<file path="config.mk">
export PLATFORM = asap7
export DESIGN_NAME = evo_truth_table_tester
export DESIGN_NICKNAME = d
export VERILOG_FILES = /design/src/rtl/evo_truth_table_tester.sv
export SDC_FILE = /design/constraint.sdc
export NUM_CORES = 1
export LEC_CHECK = 0
export BUFFER_PORTS_ARGS = -buffer_cell BUFx2_ASAP7_75t_R
export CAP_MARGIN = 25
export CORE_ASPECT_RATIO = 0.6
export CORE_MARGIN = 1
export CORE_UTILIZATION = 63
export CORNER = WC
export CTS_CLUSTER_SIZE = 10
export DETAILED_ROUTE_END_ITERATION = 10
export PLACE_DENSITY = 0.95
export SLEW_MARGIN = 20
export SYNTH_ARGS = -nofsm -noshare
export SYNTH_HDL_FRONTEND = slang
export SYNTH_SLANG_ARGS = --single-unit
</file>
<file path="constraint.sdc">
# times in ps, capacitances in fF
create_clock -name i_clk -period 1315 [get_ports i_clk]
set_clock_uncertainty 5 [all_clocks]
set_input_delay 131.5 -clock i_clk [delete_from_list [all_inputs] [get_ports i_clk]]
set_output_delay 131.5 -clock i_clk [all_outputs]
set_load 1 [all_outputs]
</file>
<file path="src/rtl/evo_truth_table_tester.sv">
// Purpose: sequential truth-table harness for an evolved combinational circuit; drives every
//          input vector, waits for settling, samples the output to detect oscillation, scores vs target.
// Latency: done pulses (2**NUM_INPUTS)*(SETTLE_CYCLES+NUM_SAMPLES+2) cycles after start is accepted.
// Backpressure: none; start is only honoured in IDLE, start while busy is ignored.
//
// Ports:
//   i_clk, i_rst_n       clock, synchronous active-low reset
//   i_start              begin a run (IDLE only)
//   i_expected           target truth table, bit v = required output for vector v (latched at start)
//   o_dut_in             registered vector driven to the evolved circuit
//   i_dut_out            evolved circuit output (asynchronous, synchronised here)
//   o_busy, o_done       run in progress / one-cycle end-of-run pulse
//   o_pass_mask          bit v = vector v was stable and correct
//   o_mismatch_count     vectors stable but wrong
//   o_unstable_count     vectors whose samples disagreed
//   o_score              passing vectors
module evo_truth_table_tester #(
    parameter int NUM_INPUTS    = 4,
    parameter int SETTLE_CYCLES = 4,
    parameter int NUM_SAMPLES   = 8
) (
    input  logic                       i_clk,
    input  logic                       i_rst_n,
    input  logic                       i_start,
    input  logic [2**NUM_INPUTS-1:0]   i_expected,
    output logic [NUM_INPUTS-1:0]      o_dut_in,
    input  logic                       i_dut_out,
    output logic                       o_busy,
    output logic                       o_done,
    output logic [2**NUM_INPUTS-1:0]   o_pass_mask,
    output logic [NUM_INPUTS:0]        o_mismatch_count,
    output logic [NUM_INPUTS:0]        o_unstable_count,
    output logic [NUM_INPUTS:0]        o_score
);

    localparam int NV   = 2**NUM_INPUTS;
    localparam int CMAX = (SETTLE_CYCLES > NUM_SAMPLES) ? SETTLE_CYCLES : NUM_SAMPLES;
    localparam int CW   = (CMAX > 1) ? $clog2(CMAX) : 1;
    localparam int OW   = $clog2(NUM_SAMPLES + 1);

    localparam logic [CW-1:0]         CNT_ONE    = CW'(1);
    localparam logic [CW-1:0]         SETTLE_LD  = CW'(SETTLE_CYCLES - 1);
    localparam logic [CW-1:0]         SAMPLE_LD  = CW'(NUM_SAMPLES - 1);
    localparam logic [NUM_INPUTS:0]   RES_ONE    = (NUM_INPUTS + 1)'(1);
    localparam logic [NUM_INPUTS-1:0] VEC_ONE    = NUM_INPUTS'(1);
    localparam logic [NUM_INPUTS-1:0] VEC_LAST   = {NUM_INPUTS{1'b1}};
    localparam logic [OW-1:0]         ONES_FULL  = OW'(NUM_SAMPLES);

    typedef enum logic [2:0] {
        S_IDLE,
        S_APPLY,
        S_SETTLE,
        S_SAMPLE,
        S_EVAL,
        S_DONE
    } state_t;

    state_t                 r_state;
    state_t                 w_next;

    logic [NV-1:0]          r_expected;
    logic [NUM_INPUTS-1:0]  r_vec;
    logic [NUM_INPUTS-1:0]  r_dut_in;
    logic [CW-1:0]          r_cnt;
    logic [OW-1:0]          r_ones;
    logic                   r_sync1;
    logic                   r_sync2;
    logic                   r_busy;
    logic                   r_done;
    logic [NV-1:0]          r_pass_mask;
    logic [NUM_INPUTS:0]    r_mismatch;
    logic [NUM_INPUTS:0]    r_unstable;
    logic [NUM_INPUTS:0]    r_score;

    logic                   w_last_vec;
    logic                   w_cnt_zero;
    logic                   w_all_zero;
    logic                   w_all_one;
    logic                   w_stable;

    assign w_last_vec = (r_vec == VEC_LAST);
    assign w_cnt_zero = (r_cnt == '0);
    assign w_all_zero = (r_ones == '0);
    assign w_all_one  = (r_ones == ONES_FULL);
    assign w_stable   = w_all_zero | w_all_one;

    // Two-flop synchroniser: the evolved circuit may contain combinational loops
    // and is treated as fully asynchronous to i_clk.
    always_ff @(posedge i_clk) begin
        if (!i_rst_n) begin
            r_sync1 <= 1'b0;
            r_sync2 <= 1'b0;
        end else begin
            r_sync1 <= i_dut_out;
            r_sync2 <= r_sync1;
        end
    end

    always_ff @(posedge i_clk) begin
        if (!i_rst_n) begin
            r_state <= S_IDLE;
        end else begin
            r_state <= w_next;
        end
    end

    always_comb begin
        w_next = r_state;
        case (r_state)
            S_IDLE:   if (i_start) w_next = S_APPLY;
            S_APPLY:  w_next = S_SETTLE;
            S_SETTLE: if (w_cnt_zero) w_next = S_SAMPLE;
            S_SAMPLE: if (w_cnt_zero) w_next = S_EVAL;
            S_EVAL:   w_next = w_last_vec ? S_DONE : S_APPLY;
            S_DONE:   w_next = S_IDLE;
            default:  w_next = S_IDLE;
        endcase
    end

    always_ff @(posedge i_clk) begin
        if (!i_rst_n) begin
            r_expected  <= '0;
            r_vec       <= '0;
            r_dut_in    <= '0;
            r_cnt       <= '0;
            r_ones      <= '0;
            r_busy      <= 1'b0;
            r_done      <= 1'b0;
            r_pass_mask <= '0;
            r_mismatch  <= '0;
            r_unstable  <= '0;
            r_score     <= '0;
        end else begin
            case (r_state)
                S_IDLE: begin
                    // Results from the previous run stay visible until a new start.
                    if (i_start) begin
                        r_expected  <= i_expected;
                        r_vec       <= '0;
                        r_ones      <= '0;
                        r_cnt       <= '0;
                        r_pass_mask <= '0;
                        r_mismatch  <= '0;
                        r_unstable  <= '0;
                        r_score     <= '0;
                        r_busy      <= 1'b1;
                    end
                end
                S_APPLY: begin
                    r_dut_in <= r_vec;
                    r_cnt    <= SETTLE_LD;
                end
                S_SETTLE: begin
                    // Settle and sample phases share one down-counter.
                    if (w_cnt_zero) r_cnt <= SAMPLE_LD;
                    else            r_cnt <= r_cnt - CNT_ONE;
                end
                S_SAMPLE: begin
                    r_ones <= r_ones + OW'(r_sync2);
                    if (!w_cnt_zero) r_cnt <= r_cnt - CNT_ONE;
                end
                S_EVAL: begin
                    if (!w_stable) begin
                        r_unstable         <= r_unstable + RES_ONE;
                        r_pass_mask[r_vec] <= 1'b0;
                    end else if (w_all_one == r_expected[r_vec]) begin
                        r_pass_mask[r_vec] <= 1'b1;
                        r_score            <= r_score + RES_ONE;
                    end else begin
                        r_mismatch <= r_mismatch + RES_ONE;
                    end
                    r_ones <= '0;
                    if (w_last_vec) r_done <= 1'b1;
                    else            r_vec  <= r_vec + VEC_ONE;
                end
                S_DONE: begin
                    r_done <= 1'b0;
                    r_busy <= 1'b0;
                end
                default: begin
                    r_done <= 1'b0;
                    r_busy <= 1'b0;
                end
            endcase
        end
    end

    assign o_dut_in         = r_dut_in;
    assign o_busy           = r_busy;
    assign o_done           = r_done;
    assign o_pass_mask      = r_pass_mask;
    assign o_mismatch_count = r_mismatch;
    assign o_unstable_count = r_unstable;
    assign o_score          = r_score;

endmodule

</file>
==> summary.md, run 1 <==
| Metric | Value |
|---|---|
| Commonest cells after routing, fill and taps aside | `DFFHQNx1, INVx1, BUFx2, NAND2x1, OA211x2` |
| Post-cts resize count | `0` |
| DRT iter0 DRCs | `about 170` |
| Flop2flop setup slack | `639 ps` |
| Net Count, Synth | `529` |
| Max VDD drop | `about 0.00063 V` |
| Die height | `9.50 um` |
| Area Overhead vs Synth | `6.17%` |
| Fin worst setup slack | `between 600 and 700 ps` |
| Standard-cell row count | `27` |
| Routed vias | `4498` |
| Pre-CTS setup slack | `between 600 and 700 ps` |
| Synth warn | `1` |
| Layout cell share with drive strength beyond 1 | `36.4%` |
| Worst-Skew Late Latency | `~90 ps` |
| Largest net degree at the start of global routing | `47` |
| CP Capture Type | `register` |
| Post-CTS Setup Bufs | `0` |
| CTS tree | `built` |
| Clock sink count | `between 60 and 70` |
| Number of cells on the worst reg-to-reg path | `7` |
| Post-Route Setup TNS | `0 ps` |
| Status | `finished, final reports clean` |
| Required time of the critical path | `about 1400 ps` |
| Commonest non-fill, non-tap cell in the layout | `DFFHQNx1` |
| Final Max Tran Viols | `0` |
| Final Hold Viols | `0` |
| Per-cell routed wire length | `approximately 2.0 um` |
| Least-Margin Pin Slew | `235 ps` |
| Residual DRC | `0` |
| Worst EP arrival | `approximately 740 ps` |
| Post-Syn Instances | `509` |
| Vias/cell | `about 7.8` |
| Synth Register Bits | `slightly below 70` |
| Hold WS | `59.3 ps` |
| Cell Pwr Density | `between 2000 and 2500 nW/um^2` |
| Initial Util | `approximately two thirds` |
| Max_cap viols | `0` |
| Hold buffers post-CTS | `0` |
| Worst min-delay path endpoint | `r_sync1` |
| Longest Clk Path Bufs | `2` |
| Final setup violation count | `0` |
| GRT overflow | `0` |
| Critical R2R Launch | `r_vec[2]` |
| Placer Congestion | `0.558` |
| Hold Crit Start | `i_dut_out` |
| Critical setup path kind | `reg2reg` |
| CTS root buf | `BUFx4` |
| DIE WIDTH | `14.5 um` |
| Fmax | `approximately 1.5 GHz` |
| CP max FO | `19` |
| Post-synthesis cell type count | `28` |
| DRT Wirelength | `about 1.2 mm` |
| Fin crit period | `slightly below 700 ps` |
| Tcrit/Tclk final | `51.4%` |
| Hold path depth | `2` |
| Power Total | `~0.13 mW` |
| Unrepaired setup endpoints after global routing | `no` |
| Core footprint | `90.9 sq um` |
| Antenna viol nets, final | `0` |
| Port Buf Inserts | `56` |
| First-pass GRT wire length | `between 1.5 and 2 mm` |
| H-Tree Depth | `3` |
| Total track usage | `a little over a tenth` |
| FF-to-FF End | `o_pass_mask[7]` |
| Normalized max-slew margin | `a little over a quarter` |
| CTS buffer count | `9` |
| HP Class | `in2reg` |
| Sequential element share of the synthesized area | `around 34%` |
| Pre-Repair DR Iteration Count | `4` |
| Lkg Pwr | `roughly 860 nW` |
| Worst-path clk slew | `roughly 35 ps` |
| Vias in the first global route | `4113` |
| Full die area | `~140 sq um` |
| Mean Syn Cell Area | `between 0.1 and 0.15 sq um` |
| Worst setup SP type | `register` |
| Post-DP HPWL | `about 860 um` |
| Ant diodes | `0` |
| Io pins | `57` |
| Netlist Area Pre-Place | `between 50 and 60 sq um` |
| Nets@finish | `540` |
-- flip-flops by register name (all words and copies together), names as in the netlist --
name and flops:
r_sync2 1, r_cnt 3, o_dut_in 4, o_score 5
o_done 1, r_expected 16, o_pass_mask 16, r_state 3
o_busy 1, o_mismatch_count 5, o_unstable_count 5, r_ones 4
r_sync1 1, r_vec 4
-- worst max-delay path, cell delays in order, from the launching register on --
cell	delay (ps)
DFFHQNx1	170
INVx2	66
OA211x2	78
OA33x2	74
AO21x1	65
AO21x2	75
NAND2x1	74
AO21x1	44
-- how the worst max path moves through the flow --
stage          slack [ps]      from             end
6_report              639  r_vec[2]  o_pass_mask[7]
2_1_floorplan         784  r_vec[1]  o_pass_mask[0]
3_5_place_dp          655  r_vec[2]  o_pass_mask[7]
5_1_grt               630  r_vec[2]  o_pass_mask[7]
3_3_place_gp          672  r_vec[2]  o_pass_mask[6]
4_1_cts               653  r_vec[2]  o_pass_mask[7]
-- through the flow --
| stage | std cells | cell area (sq um) | util, % |
|---|---|---|---|
| after CTS | 579 | 62.7 | 69.0 |
| final | 579 | 62.7 | 69.0 |
| after global placement | 563 | 60.3 | 66.4 |
| after floorplan | 509 | 59.1 | - |
| after global routing | 579 | 62.7 | 69.0 |
| after detailed placement | 563 | 60.3 | 66.4 |
-- routing by layer --
| layer | wire [um] | track usage (%) | part of all wire [%] | vias to the layer above |
|---|---|---|---|---|
| M1 | - | - | - | 1756 |
| M2 | 438 | 24.5 | 38 | 2373 |
| M3 | 535 | 19.7 | 46 | 318 |
| M4 | 148 | 4.15 | 13 | 51 |
| M5 | 36 | 2.92 | 3.1 | 0 |
| M6 | 0 | 0 | 0 | 0 |
| M7 | 0 | 0 | 0 | - |
-- report_power, final --
part	total [mW]	switching, mW	internal, mW
registers	0.0575	0.00277	0.0545
clock network	0.0440	0.0168	0.0271
logic	0.0263	0.0141	0.0115
total	0.128	0.0337	0.0932
-- layout make-up --
type	instances	area (sq um)
fill	477	28.2
sequential	69	20.1
inverter	66	2.90
tap	54	1.57
timing repair buffer	58	4.24
multi-input combinational	316	31.5
clock buffer	16	2.36
-- synth_stat cells (all sizes together) --
library cell  count  area (sq um)
BUF              58          4.55
AO32              3         0.350
OR2              10         0.875
NAND3             1         0.292
OA33              2         0.292
AND5             11          1.28
AO21             31          2.73
DFFHQN           69          20.1
AND2             29          2.54
OA211            37          4.32
AND3             29          2.54
AOI21             4         0.467
NOR2             15          1.31
XNOR2             3         0.481
AND4             21          2.14
OA31              4         0.875
OR4              15          1.53
OR3              25          2.19
OAI21             4         0.467
NOR3              1         0.160
NAND2            42          3.67
OA21             28          2.86
INV              66          2.90
AO22              1         0.131
-- cell families after synthesis --
kind of cell	count (synthesis)	synth area share, %
xor+xnor	3	0.815
compound gates	114	21.1
flops	69	34.1
simple gates	199	31.4
buf+inv	124	12.6
Note: power is estimated with default switching activity, not from simulation.
==> run 2, diff against run 1 <==
- CORE_UTILIZATION: 63 -> 53
- PLACE_DENSITY: 0.95 -> 0.87
- clock period: 1315 -> 600 ps (I/O delays scaled with it)
==> summary.md, run 2 (synthesis gave the netlist of run 1 again) <==
| Metric | Value |
|---|---|
| Final Max Tran Viols | `0 (unchanged)` |
| First-pass GRT wire length | `1.95 mm (+3.8%)` |
| Vias/cell | `7.78 (+0.17%)` |
| Placer Congestion | `0.582 (+4.2%)` |
| Normalized max-slew margin | `49.2% (+23 points)` |
| CTS tree | `built` |
| Least-Margin Pin Slew | `163 ps (-72.0 ps)` |
| Number of cells on the worst reg-to-reg path | `7 (unchanged)` |
| CP Capture Type | `register` |
| Longest Clk Path Bufs | `2 (unchanged)` |
| Post-CTS Setup Bufs | `0 (unchanged)` |
| Final Hold Viols | `0 (unchanged)` |
| Hold buffers post-CTS | `1 (+1)` |
| Worst-path clk slew | `35 ps (about the same)` |
| CTS root buf | `BUFx4` |
| Fmax | `1.77 GHz (+20%)` |
| DRT iter0 DRCs | `150 (-14%)` |
| Crit path from | `r_vec[1]` |
| Worst-Skew Late Latency | `94 ps (+2 ps)` |
| Post-DP HPWL | `890 um (+3.9%)` |
| FF-to-FF End | `o_pass_mask[8]` |
| Vias in the first global route | `4133 (+0.49%)` |
| CP max FO | `18 (-1)` |
| M3 WL | `516 um (-3.6%)` |
| Routed vias | `4630 (+2.9%)` |
| Core footprint | `106 sq um (+17%)` |
| Worst setup SP type | `register` |
| Tcrit/Tclk final | `94.1% (+43 points)` |
| Worst EP arrival | `634 ps (-107 ps)` |
| Cell Pwr Density | `4350 nW/um^2 (+110%)` |
| Die height | `10.2 um (+7.1%)` |
| Antenna viol nets, final | `0 (unchanged)` |
| DR WL M4 | `160 um (+8.1%)` |
| Total track usage | `9.55% (-0.97 points)` |
| Ant diodes | `0 (unchanged)` |
| Hold WS | `8.45 ps (-50.9 ps)` |
| Area Overhead vs Synth | `7.68%` |
| Commonest cells after routing, fill and taps aside | `BUFx2, DFFHQNx1, INVx1, NAND2x1, OA211x2` |
| DRT Wirelength | `1.21 mm (+4.3%)` |
| Full die area | `159 sq um (+15%)` |
| Per-cell routed wire length | `2.03 um (+1.5%)` |
| Flop2flop setup slack | `35 ps (-604 ps)` |
| Standard-cell row count | `29 (+7.4%)` |
| Power Total | `0.277 mW (+120%)` |
| GRT overflow | `0 (unchanged)` |
| Largest net degree at the start of global routing | `48 (+2.1%)` |
| Critical R2R Launch | `r_vec[1]` |
| Io pins | `57 (unchanged)` |
| Nets@finish | `552 (+2.2%)` |
| Fin crit period | `565 ps (-111 ps)` |
| Layout cell share with drive strength beyond 1 | `37.8% (+1.4 points)` |
| Max_cap viols | `0 (unchanged)` |
| Initial Util | `55.7% (-9.3 points)` |
| Lkg Pwr | `882 nW (+1.9%)` |
| Port Buf Inserts | `56 (unchanged)` |
| Pre-Repair DR Iteration Count | `4 (unchanged)` |
| Max VDD drop | `0.00148 V (+130%)` |
| Status | `finished, final reports clean` |
| H-Tree Depth | `3 (unchanged)` |
| Residual DRC | `0 (unchanged)` |
| Critical Path End | `o_pass_mask[8]` |
| Critical setup path kind | `reg2reg` |
| Post-cts resize count | `0 (unchanged)` |
| Final setup violation count | `0 (unchanged)` |
| Required time of the critical path | `669 ps (-711 ps)` |
| DIE WIDTH | `15.6 um (+7.8%)` |
| WL M2 | `489 um (+12%)` |
| CTS buffer count | `9 (unchanged)` |
| Clock sink count | `69 (unchanged)` |
| HP Class | `in2reg` |
| Post-Route Setup TNS | `0 ps (unchanged)` |
| Unrepaired setup endpoints after global routing | `no` |
## run 2: cell types whose count changed in the layout (fill, tap and decap cells not counted), sizes merged
cell / before / now
INV: 66 / 69
BUF: 74 / 83
## run 2: through the flow
stage	area, sq um	utilization (%)	setup slack (ps)	cells
after floorplan	59.1	-	69.0	509
after global placement	61.3	57.8	54.4	578
after detailed placement	61.3	57.8	41.7	578
after CTS	63.6	59.9	40.9	595
after global routing	63.6	59.9	21.3	595
final	63.6	59.9	35.3	595
## run 2: final cells by class
cell class,instances,area (sq um)
Inverter,66,2.90
Tap cell,58,1.69
Fill cell,533,42.5
Clock inverter,3,0.248
Sequential cell,69,20.1
Timing Repair Buffer,70,5.15
Clock buffer,13,1.98
Multi-Input combinational cell,316,31.5
## run 2: worst max-delay path: stages (launching register included)
cell and delay, ps:
DFFHQNx2 142, NAND2x1 26, OA211x2 56, OA33x2 74, NAND3x2 44, AND3x1 90
AND5x1 74, OA21x2 33
## run 2: per-layer routing
metal | share of wire [%] | track usage, % | up-vias
M1 | - | - | 1780
M2 | 40 | 23.8 | 2435
M3 | 43 | 16.8 | 362
M4 | 13 | 3.36 | 53
M5 | 3.4 | 2.77 | 0
M6 | 0 | 0 | 0
M7 | 0 | 0 | -
## run 2: power breakdown
part           internal [mW]  switching (mW)
Combinational         0.0258          0.0314
Clock                 0.0528          0.0410
Sequential             0.119         0.00574
## run 2: how the worst min path moves through the flow
| stage | cells after the start | start | endpoint | slack, ps |
|---|---|---|---|---|
| 6_report | 2 | i_expected[12] | r_expected[12] | 8 |
| 5_1_grt | 2 | i_expected[4] | r_expected[4] | 3 |
| 4_1_cts | 2 | i_expected[9] | r_expected[9] | 7 |
| 3_5_place_dp | 1 | r_sync1 | r_sync2 | 69 |
| 3_3_place_gp | 1 | r_sync1 | r_sync2 | 67 |
| 2_1_floorplan | 1 | i_dut_out | r_sync1 | 65 |
==> run 3, diff against run 2 <==
- ABC_AREA: unset -> 1
- CAP_MARGIN: 25 -> 30
- CORE_UTILIZATION: 53 -> 54
- PLACE_DENSITY: 0.87 -> 0.88
==> summary.md, run 3 <==
| Metric | Value |
|---|---|
| CP Capture Type | `register` |
| Mean Syn Cell Area | `0.120 sq um (+3.6%)` |
| Netlist Area Pre-Place | `64.4 sq um (+9.1%)` |
| Layout cell share with drive strength beyond 1 | `33.9% (-3.9 points)` |
| Post-cts resize count | `0 (unchanged)` |
| Multi-input logic area | `36.2 sq um (+15%)` |
| Unrepaired setup endpoints after global routing | `no` |
| Yosys top cell area share | `31.2% (-2.8 points)` |
| Adder-Cell Fraction of Synth Area | `0% (unchanged)` |
| Max_cap viols | `0 (unchanged)` |
| Port Buf Inserts | `56 (unchanged)` |
| Post-synth top flop | `DFFHQNx1` |
| GRT overflow | `0 (unchanged)` |
| Standard-cell row count | `31 (+6.9%)` |
| Sequential Area | `20.1 sq um (about the same)` |
| Synth warn | `1 (unchanged)` |
| CTS tree | `built` |
| Critical setup path kind | `reg2reg` |
| Total track usage | `8.90% (-0.66 points)` |
| CP max FO | `15 (-3)` |
| Final Max Tran Viols | `0 (unchanged)` |
| Worst EP arrival | `609 ps (-25 ps)` |
| Residual DRC | `0 (unchanged)` |
| Tcrit/Tclk final | `91.5% (-2.6 points)` |
| # fillers | `573 (+7.5%)` |
| Nets@finish | `599 (+8.5%)` |
| Area Overhead vs Synth | `8.60%` |
| CTS buffer count | `9 (unchanged)` |
| Ranking of synthesized cells by area | `DFFHQNx1, NAND2x1, AOI21x1, OAI21x1, OA211x2` |
| Simple-Gate Fraction of Synth Area | `26.8% (-4.6 points)` |
| Full die area | `168 sq um (+5.9%)` |
| Vias/cell | `7.08 (-9.0%)` |
| DIE WIDTH | `16.1 um (+3.0%)` |
| Least-Margin Pin Slew | `190 ps (+27.2 ps)` |
| Die height | `10.5 um (+2.8%)` |
| Sequential element share of the synthesized area | `31.2% (-2.8 points)` |
| Initial Util | `54.8% (-0.83 points)` |
| DRT Wirelength | `1.20 mm (-1.1%)` |
| Post-DP HPWL | `912 um (+2.5%)` |
| Ant diodes | `0 (unchanged)` |
| Longest Clk Path Bufs | `2 (unchanged)` |
| Worst setup SP type | `register` |
| Fin crit period | `549 ps (-15.6 ps)` |
| Final Hold Viols | `0 (unchanged)` |
| Hold WS | `9.58 ps (+1.13 ps)` |
| HP Class | `in2reg` |
| Largest family of logic cells by synthesized area | `compound AO/OA/AOI/OAI gates` |
| Complex-gate fraction of the synthesized area | `28.7% (+7.6 points)` |
| Post-synth top cells | `INVx1, DFFHQNx1, NAND2x1` |
| Cell Pwr Density | `5580 nW/um^2 (+28%)` |
| Routed vias | `4573 (-1.2%)` |
| Post-Syn Instances | `536 (+5.3%)` |
| Leading cell type by number of instances after synthesis | `INVx1` |
| Normalized max-slew margin | `40.7% (-8.5 points)` |
| Largest net degree at the start of global routing | `29 (-40%)` |
| Clock sink count | `69 (unchanged)` |
| Core footprint | `118 sq um (+11%)` |
| Post-Route Setup TNS | `0 ps (unchanged)` |
| Commonest cells after routing, fill and taps aside | `BUFx2, INVx1, DFFHQNx1, NAND2x1, AOI21x1` |
| H-Tree Depth | `3 (unchanged)` |
| Io pins | `57 (unchanged)` |
| Worst-Skew Late Latency | `92 ps (about the same)` |
| Status | `finished, final reports clean` |
| First-pass GRT wire length | `1.98 mm (+1.7%)` |
| Max VDD drop | `0.00250 V (+69%)` |
| Lkg Pwr | `877 nW (-0.46%)` |
| Antenna viol nets, final | `0 (unchanged)` |
| Commonest non-fill, non-tap cell in the layout | `BUFx2` |
| Final setup violation count | `0 (unchanged)` |
| Synth Register Bits | `69 (unchanged)` |
| XOR/XNOR Fraction of Synth Area | `0.747% (-0.068 points)` |
| Async SR Flop Fraction | `0% (unchanged)` |
| CTS root buf | `BUFx4` |
| Vias in the first global route | `4397 (+6.4%)` |
| Fmax | `1.82 GHz (+2.8%)` |
| DRT iter0 DRCs | `125 (-17%)` |
| Required time of the critical path | `660 ps (-9 ps)` |
| Net Count, Synth | `556 (+5.1%)` |
| Per-cell routed wire length | `1.85 um (-8.9%)` |
| Post-synthesis cell type count | `32 (+14%)` |
| Yosys top cell by area | `DFFHQNx1` |
| Placer Congestion | `0.547 (-5.9%)` |
| Worst-path clk slew | `34 ps (about the same)` |
| Pre-Repair DR Iteration Count | `4 (unchanged)` |
run 3: layout make-up:
cell class / count / share of cell area [%]
repair buffers: 79 / 8.38
multi-input cells: 334 / 51.8
well taps: 62 / 2.58
flip-flops and latches: 69 / 28.8
inverters: 86 / 5.81
clock buffers: 14 / 2.48
clock inverters: 2 / 0.208
run 3: routing by layer:
layer	routed length (um)	vias up	part of all wire (%)	global-route usage, %
M2	465	2451	39	20.6
M6	0	0	0	0
M4	133	41	11	3.48
M5	29	0	2.4	2.16
M3	566	260	47	17.1
M1	-	1821	-	-
M7	0	-	0	0
run 3: worst max-delay path, cell delays in order (launching register included):
cell and delay [ps]:
DFFHQNx1 123, BUFx6f 60, OR2x2 43, AOI21x1 20
OAI21x1 27, NAND2x2 43, NOR3x1 41, OAI21x1 28
BUFx2 76, NAND3x1 27, AOI21x1 23
run 3: cell families (layout without fill, tap and decap cells):
kind of cell / after synthesis / in the layout
XOR/XNOR: 3 / 3
buffers and inverters: 133 / 181
flip-flops: 69 / 69
AND/OR/NAND/NOR: 167 / 167
AO/OA/AOI/OAI: 164 / 164
run 3: report_power, final:
| part | internal [mW] | switching [mW] |
|---|---|---|
| clock | 0.0424 | 0.0380 |
| combinational | 0.0589 | 0.102 |
| sequential | 0.135 | 0.0133 |
| total | 0.236 | 0.153 |
run 3: path summary, 6_finish.rpt:
kind                                      from        endpoint  slack (ps)  cells past startpoint
worst max-delay path                  r_vec[0]  o_pass_mask[4]          51                     10
worst min-delay path            i_expected[11]  r_expected[11]          10                      2
worst max register to register        r_vec[0]  o_pass_mask[4]          51                     10
worst min register to register         r_sync1         r_sync2          64                      1
run 3: timing repair:
action | CTS | global route
endpoints found under the hold margin | 10 | 0
setup endpoints to repair | 0 | 0
hold buffers | 10 | 0
setup buffers | 0 | 0
run 3: metrics by stage:
step                cell area, sq um  setup WS, ps  power, mW  utilization, %  std cells
finish                          70.0          50.9      0.390            59.5        646
global route                    70.0          30.8      0.403            59.5        646
CTS                             70.0          54.7      0.391            59.5        646
detailed placement              67.4          62.1      0.312            57.3        620
global placement                67.4          82.7      0.309            57.3        620
floorplan                       64.4           117      0.309               -        536
